--- src/rtl/perf_counter_bank.sv ---
// perf_counter_bank
//   Memory-mapped performance-counter bank on the CPU data-memory bus. It contains:
//     - a free-running cycle counter,
//     - NUM_CNT event counters, each with a sticky overflow flag,
//     - a shadow snapshot set, so several counters can be read coherently.
//   Read data is registered and is returned one cycle after the address.
//
// Ports
//   clk   : system clock
//   rst   : asynchronous, active-high reset
//   addr  : word address; only addr[5:0] is decoded
//   din   : write data
//   wren  : write strobe
//   dout  : registered read data for the previous cycle's address
//   evt   : event inputs, level-sampled every cycle
//
// Word map (addr[5:0])
//   0x00      CTRL          bit0 EN, bit1 CLR (write-1 pulse), bit2 SNAP (write-1 pulse)
//   0x01      OVF           [NUM_CNT-1:0] event overflow, [63] cycle overflow; write-1-to-clear
//   0x02      CYCLE         live cycle counter
//   0x03      CYCLE_SHADOW  read-only
//   0x08+i    EVT_i         live event counter
//   0x10+i    EVT_SHADOW_i  read-only
module perf_counter_bank #(
    parameter int unsigned NUM_CNT = 4,
    parameter int unsigned CNT_W   = 48
) (
    input  logic               clk,
    input  logic               rst,
    input  logic [63:0]        addr,
    input  logic [63:0]        din,
    input  logic               wren,
    output logic [63:0]        dout,
    input  logic [NUM_CNT-1:0] evt
);

    logic [5:0] a;
    assign a = addr[5:0];

    logic unused_addr;
    assign unused_addr = ^addr[63:6];

    // State
    logic               en_q,      en_d;
    logic [CNT_W-1:0]   cyc_q,     cyc_d;
    logic [CNT_W-1:0]   cyc_sh_q,  cyc_sh_d;
    logic               cyc_ovf_q, cyc_ovf_d;
    logic [CNT_W-1:0]   evt_q      [NUM_CNT];
    logic [CNT_W-1:0]   evt_d      [NUM_CNT];
    logic [CNT_W-1:0]   evt_sh_q   [NUM_CNT];
    logic [CNT_W-1:0]   evt_sh_d   [NUM_CNT];
    logic [NUM_CNT-1:0] ovf_q,     ovf_d;
    logic [63:0]        dout_q,    dout_d;

    // Write decode
    logic               wr_ctrl, wr_ovf, wr_cyc;
    logic [NUM_CNT-1:0] wr_evt;
    logic               clr, snap;

    always_comb begin
        wr_ctrl = wren && (a == 6'h00);
        wr_ovf  = wren && (a == 6'h01);
        wr_cyc  = wren && (a == 6'h02);
        wr_evt  = '0;
        for (int unsigned i = 0; i < NUM_CNT; i++) begin
            wr_evt[i] = wren && (a == 6'(8 + i));
        end
        clr  = wr_ctrl & din[1];
        snap = wr_ctrl & din[2];
    end

    // Increment adders. The extra top bit is the carry out, which marks a wrap.
    logic [CNT_W:0] cyc_sum;
    logic [CNT_W:0] evt_sum [NUM_CNT];

    always_comb begin
        cyc_sum = {1'b0, cyc_q} + {{CNT_W{1'b0}}, en_q};
        for (int unsigned i = 0; i < NUM_CNT; i++) begin
            evt_sum[i] = {1'b0, evt_q[i]} + {{CNT_W{1'b0}}, en_q & evt[i]};
        end
    end

    // Next-state logic. Priority, from highest to lowest:
    //   CLR > counter write > increment.
    // For an OVF bit:
    //   CLR > set by a wrap > write-1-to-clear.
    // A wrap that coincides with a write to the same counter is discarded.
    always_comb begin
        en_d      = wr_ctrl ? din[0] : en_q;

        cyc_d     = wr_cyc ? din[CNT_W-1:0] : cyc_sum[CNT_W-1:0];
        cyc_ovf_d = (cyc_ovf_q & ~(wr_ovf & din[63])) | (cyc_sum[CNT_W] & ~wr_cyc);
        cyc_sh_d  = snap ? cyc_q : cyc_sh_q;

        ovf_d = '0;
        for (int unsigned i = 0; i < NUM_CNT; i++) begin
            evt_d[i]    = wr_evt[i] ? din[CNT_W-1:0] : evt_sum[i][CNT_W-1:0];
            ovf_d[i]    = (ovf_q[i] & ~(wr_ovf & din[i])) | (evt_sum[i][CNT_W] & ~wr_evt[i]);
            evt_sh_d[i] = snap ? evt_q[i] : evt_sh_q[i];
        end

        // Shadows above have already sampled the pre-clear values, so CLR can
        // zero the live state unconditionally here.
        if (clr) begin
            cyc_d     = '0;
            cyc_ovf_d = 1'b0;
            ovf_d     = '0;
            for (int unsigned i = 0; i < NUM_CNT; i++) begin
                evt_d[i] = '0;
            end
        end
    end

    // Read mux, evaluated on the pre-edge state so read-during-write returns the old value
    always_comb begin
        dout_d = '0;
        unique case (a)
            6'h00: dout_d = 64'(en_q);
            6'h01: begin
                dout_d[NUM_CNT-1:0] = ovf_q;
                dout_d[63]          = cyc_ovf_q;
            end
            6'h02: dout_d = 64'(cyc_q);
            6'h03: dout_d = 64'(cyc_sh_q);
            default: begin
                for (int unsigned i = 0; i < NUM_CNT; i++) begin
                    if (a == 6'(8 + i))  dout_d = 64'(evt_q[i]);
                    if (a == 6'(16 + i)) dout_d = 64'(evt_sh_q[i]);
                end
            end
        endcase
    end

    always_ff @(posedge clk or posedge rst) begin
        if (rst) begin
            en_q      <= 1'b0;
            cyc_q     <= '0;
            cyc_sh_q  <= '0;
            cyc_ovf_q <= 1'b0;
            ovf_q     <= '0;
            dout_q    <= '0;
            for (int unsigned i = 0; i < NUM_CNT; i++) begin
                evt_q[i]    <= '0;
                evt_sh_q[i] <= '0;
            end
        end else begin
            en_q      <= en_d;
            cyc_q     <= cyc_d;
            cyc_sh_q  <= cyc_sh_d;
            cyc_ovf_q <= cyc_ovf_d;
            ovf_q     <= ovf_d;
            dout_q    <= dout_d;
            for (int unsigned i = 0; i < NUM_CNT; i++) begin
                evt_q[i]    <= evt_d[i];
                evt_sh_q[i] <= evt_sh_d[i];
            end
        end
    end

    assign dout = dout_q;

endmodule

--- config.mk ---
export PLATFORM = ihp-sg13g2
export DESIGN_NAME = perf_counter_bank
export DESIGN_NICKNAME = d
export VERILOG_FILES = /design/src/rtl/perf_counter_bank.sv
export SDC_FILE = /design/constraint.sdc
export NUM_CORES = 1
export LEC_CHECK = 0
export BUFFER_PORTS_ARGS = -buffer_cell sg13g2_buf_4
export CORE_MARGIN = 20
export CORE_UTILIZATION = 60
export DETAILED_ROUTE_END_ITERATION = 7
export PLACE_DENSITY_LB_ADDON = 0.25
export SLEW_MARGIN = 20
export SYNTH_ARGS = -nofsm -noshare
export SYNTH_HDL_FRONTEND = slang
export SYNTH_SLANG_ARGS = --single-unit
export TNS_END_PERCENT = 100
--- constraint.sdc ---
create_clock -name clk -period 14.67 [get_ports clk]
set_input_delay 1.467 -clock clk [delete_from_list [all_inputs] [get_ports clk]]
set_output_delay 1.467 -clock clk [all_outputs]
set_load 0.05 [all_outputs]
==> results_dict.tcl <==
set metrics [dict create \
    synth_cell_types 35 \
    pwr-share-clk 0.341 \
    ios 199 \
    slew_headroom 0.615 \
    period_share 0.261 \
    cts.path.max_buffers 3 \
    cts_tree "done" \
    final_util 0.635 \
    die_h_um 347 \
    area_growth_pct 4.09 \
    hold_end "cyc_sh_q[8]" \
    violations "max-fanout violations" \
    clk_pin_slew_ns 0.02 \
    cts_sinks 535 \
    die_area_um2 120000 \
    dp.cells 3046 \
    wirelength_mm 125 \
    postCtsHoldBufs 0 \
    synthCells 3109 \
    ys_warn_count 1 \
    arrival_ns 4.04 \
    r2r-start "evt_q[7]" \
    track_usage 0.133 \
    cts_root_buf "buf_16" \
    first_iter_violations 1765 \
    start_util 0.610 \
    r2r_end "ovf_q[3]" \
    vias 24498 \
    worstHoldStart "cyc_sh_q[8]" \
    core_area_um2 92800 \
    via_per_inst 7.79 \
    fin_cells 3144 \
    ff2ff_setup_slack_ns 11.96 \
    ys_ff_latch 535 \
    p_sw_uw 834 \
    clk_latency_ns 0.35 \
    htree_levels 4 \
    skew_ns 0.0141 \
    rows 80 \
    setup_ws_ns 10.84 \
    drv_fanout 1 \
    grt_max_degree 17 \
    drc 0 \
    drive_gt1_frac 0.0821 \
    grt_antenna_before_repair 1 \
    setup_viol 0 \
    ys_seq_area_frac 0.463 \
    metal3WireLength_mm 59.6 \
    wl_metal4_mm 6.74 \
    p_sw_frac 0.198 \
    tap_cells 0 \
    r2r_cells 7 \
    start_kind "primary input" \
    metal2_length_mm 58.8 \
    leakage_nw 2530 \
    postCtsSetupBuffers 0 \
    hold_viol_final 0 \
    pwr-share-comb 0.083 \
    cts_resized 0 \
    grt-ovfl-total 0 \
    maxCapViolCount 0 \
    port_buffers 110 \
    firstDrtPassIters 5 \
    outcome "complete, but fails checks" \
    ir_drop_v 0.000927 \
    drv_slew 0 \
    max_freq_mhz 261 \
    tightest_slew_ns 0.964 \
    intPower_mw 3.37 \
    setup_tns_ns 0 \
    power.density_nw_per_um2 71.4 \
    grt_pass1_vias 23875 \
    cp.required_ns 14.88 \
    pwr-share-seq 0.576 \
    synth_area_per_cell_um2 18.2 \
    fin_nets 3267 \
    grt_pass1_wl_mm 187 \
    total_power_mw 4.21 \
    wl_per_cell_um 39.9 \
    dp_slack_ns 10.52 \
    cts_inserted_buffers 84 \
    cp-end-kind "flip-flop" \
    hold_depth 2 \
    die_width_um 347 \
    place.detailed.hpwl_mm 96.2 \
    worstSetupPathType "primary input to flip-flop" \
    rsz0062_at_grt "no" \
    diodes 0 \
    hold_class "flip-flop to flip-flop" \
    syn-cell-area_um2 56600 \
    cp_max_fo 8 \
    period_needed_ns 3.83 \
    antenna_left 0 \
    gp_congestion 0.507 \
]
-- area by class of cell --
type / count / area [um^2]
Multi-Input combinational cell: 1946 / 23500
Sequential cell: 535 / 26200
Clock buffer: 97 / 4400
Tie cell: 15 / 109
Timing Repair Buffer: 487 / 4330
Fill cell: 4392 / 33900
Clock inverter: 1 / 5.44
Inverter: 63 / 343
-- cells in the final DEF (no fill, tap or decap), drive strengths merged --
cell / count
mux4: 48
o21ai: 251
or4: 6
xnor2: 128
or2: 8
nor4: 110
nand2b: 28
xor2: 34
and2: 31
nand2: 153
and4: 64
nor3: 148
nand3: 94
a21oi: 139
a22oi: 149
nor2: 116
nand4: 95
dfrbpq: 535
or3: 3
tielo: 15
buf: 584
nor2b: 8
and3: 46
a21o: 6
mux2: 228
inv: 64
a221oi: 53
-- critical path, cell delays in order --
cell     delay (ns)
buf_4          0.07
nor4_1         0.41
nand4_1        0.79
buf_1          0.33
buf_1          0.18
buf_1          0.18
buf_1          0.16
buf_1          0.15
buf_1          0.16
o21ai_1        0.07
nor3_1         0.07
-- per-stage QoR --
step	hold WS [ns]	area, um^2
6_report	0.284	58900
5_1_grt	0.293	58900
4_1_cts	0.284	58900
3_5_place_dp	0.277	54500
3_3_place_gp	0.273	54500
2_1_floorplan	0.256	56700
-- how the worst max path moves through the flow --
stage	slack [ns]	to	startpoint	cells past startpoint
floorplan	4.01	cyc_ovf_q	rst	1
global placement	10.56	cyc_q[36]	addr[4]	11
detailed placement	10.52	cyc_q[36]	addr[4]	11
CTS	10.91	cyc_q[36]	addr[4]	11
global route	10.76	cyc_q[36]	addr[4]	11
finish	10.84	cyc_q[36]	addr[4]	11
-- per-layer routing --
layer / up-vias / part of all wire / global-route usage
Metal2: 11926 / 0.47 / 0.307
Metal4: 40 / 0.054 / 0.00502
Metal3: 1019 / 0.48 / 0.226
Metal5: - / 0.0021 / 0
Metal1: 11513 / - / -
-- cells by family after synthesis --
kind of cell    count (synthesis)  share of synthesized area
simple gates                  910                      0.162
buf+inv                       627                      0.121
compound gates                598                      0.106
flops                         535                      0.463
mux                           276                      0.105
xor+xnor                      162                     0.0416
other cells                     1                   0.000128
-- Yosys cell counts, drive strengths merged --
library cell    n  area (um^2)
xnor2         128         1860
or2             8         72.6
nor3          148         1440
and2           31          281
nand2         153         1120
nor2b           8         72.6
o21ai         251         2280
or3             3         38.1
tielo           1         7.26
mux4           48         1830
inv            63          343
dfrbpq        535        26200
mux2          228         4140
xor2           34          494
nor2          116          853
and4           64          929
and3           46          584
a21o            6         76.2
nand3          94          853
a21oi         139         1260
or4             6         87.1
a221oi         53          769
nor4          110         1550
nand2b         28          254
nand4          95         1030
buf           564         6520
a22oi         149         1620
-- registers in the layout, indices dropped and copies added, names as in the netlist --
name	flops
dout	49
evt_q	192
en_q	1
cyc_q	48
cyc_ovf_q	1
cyc_sh_q	48
ovf_q	4
evt_sh_q	192
-- power groups by stage --
stage          Sequential [mW]  Clock (mW)  Combinational, mW
2_1_floorplan             2.36           0              0.431
3_3_place_gp              2.42           0              0.332
3_5_place_dp              2.43           0              0.341
4_1_cts                   2.42        1.43              0.345
5_1_grt                   2.44        1.48              0.379
6_report                  2.42        1.43              0.349
(Power assumes the default switching activity.)
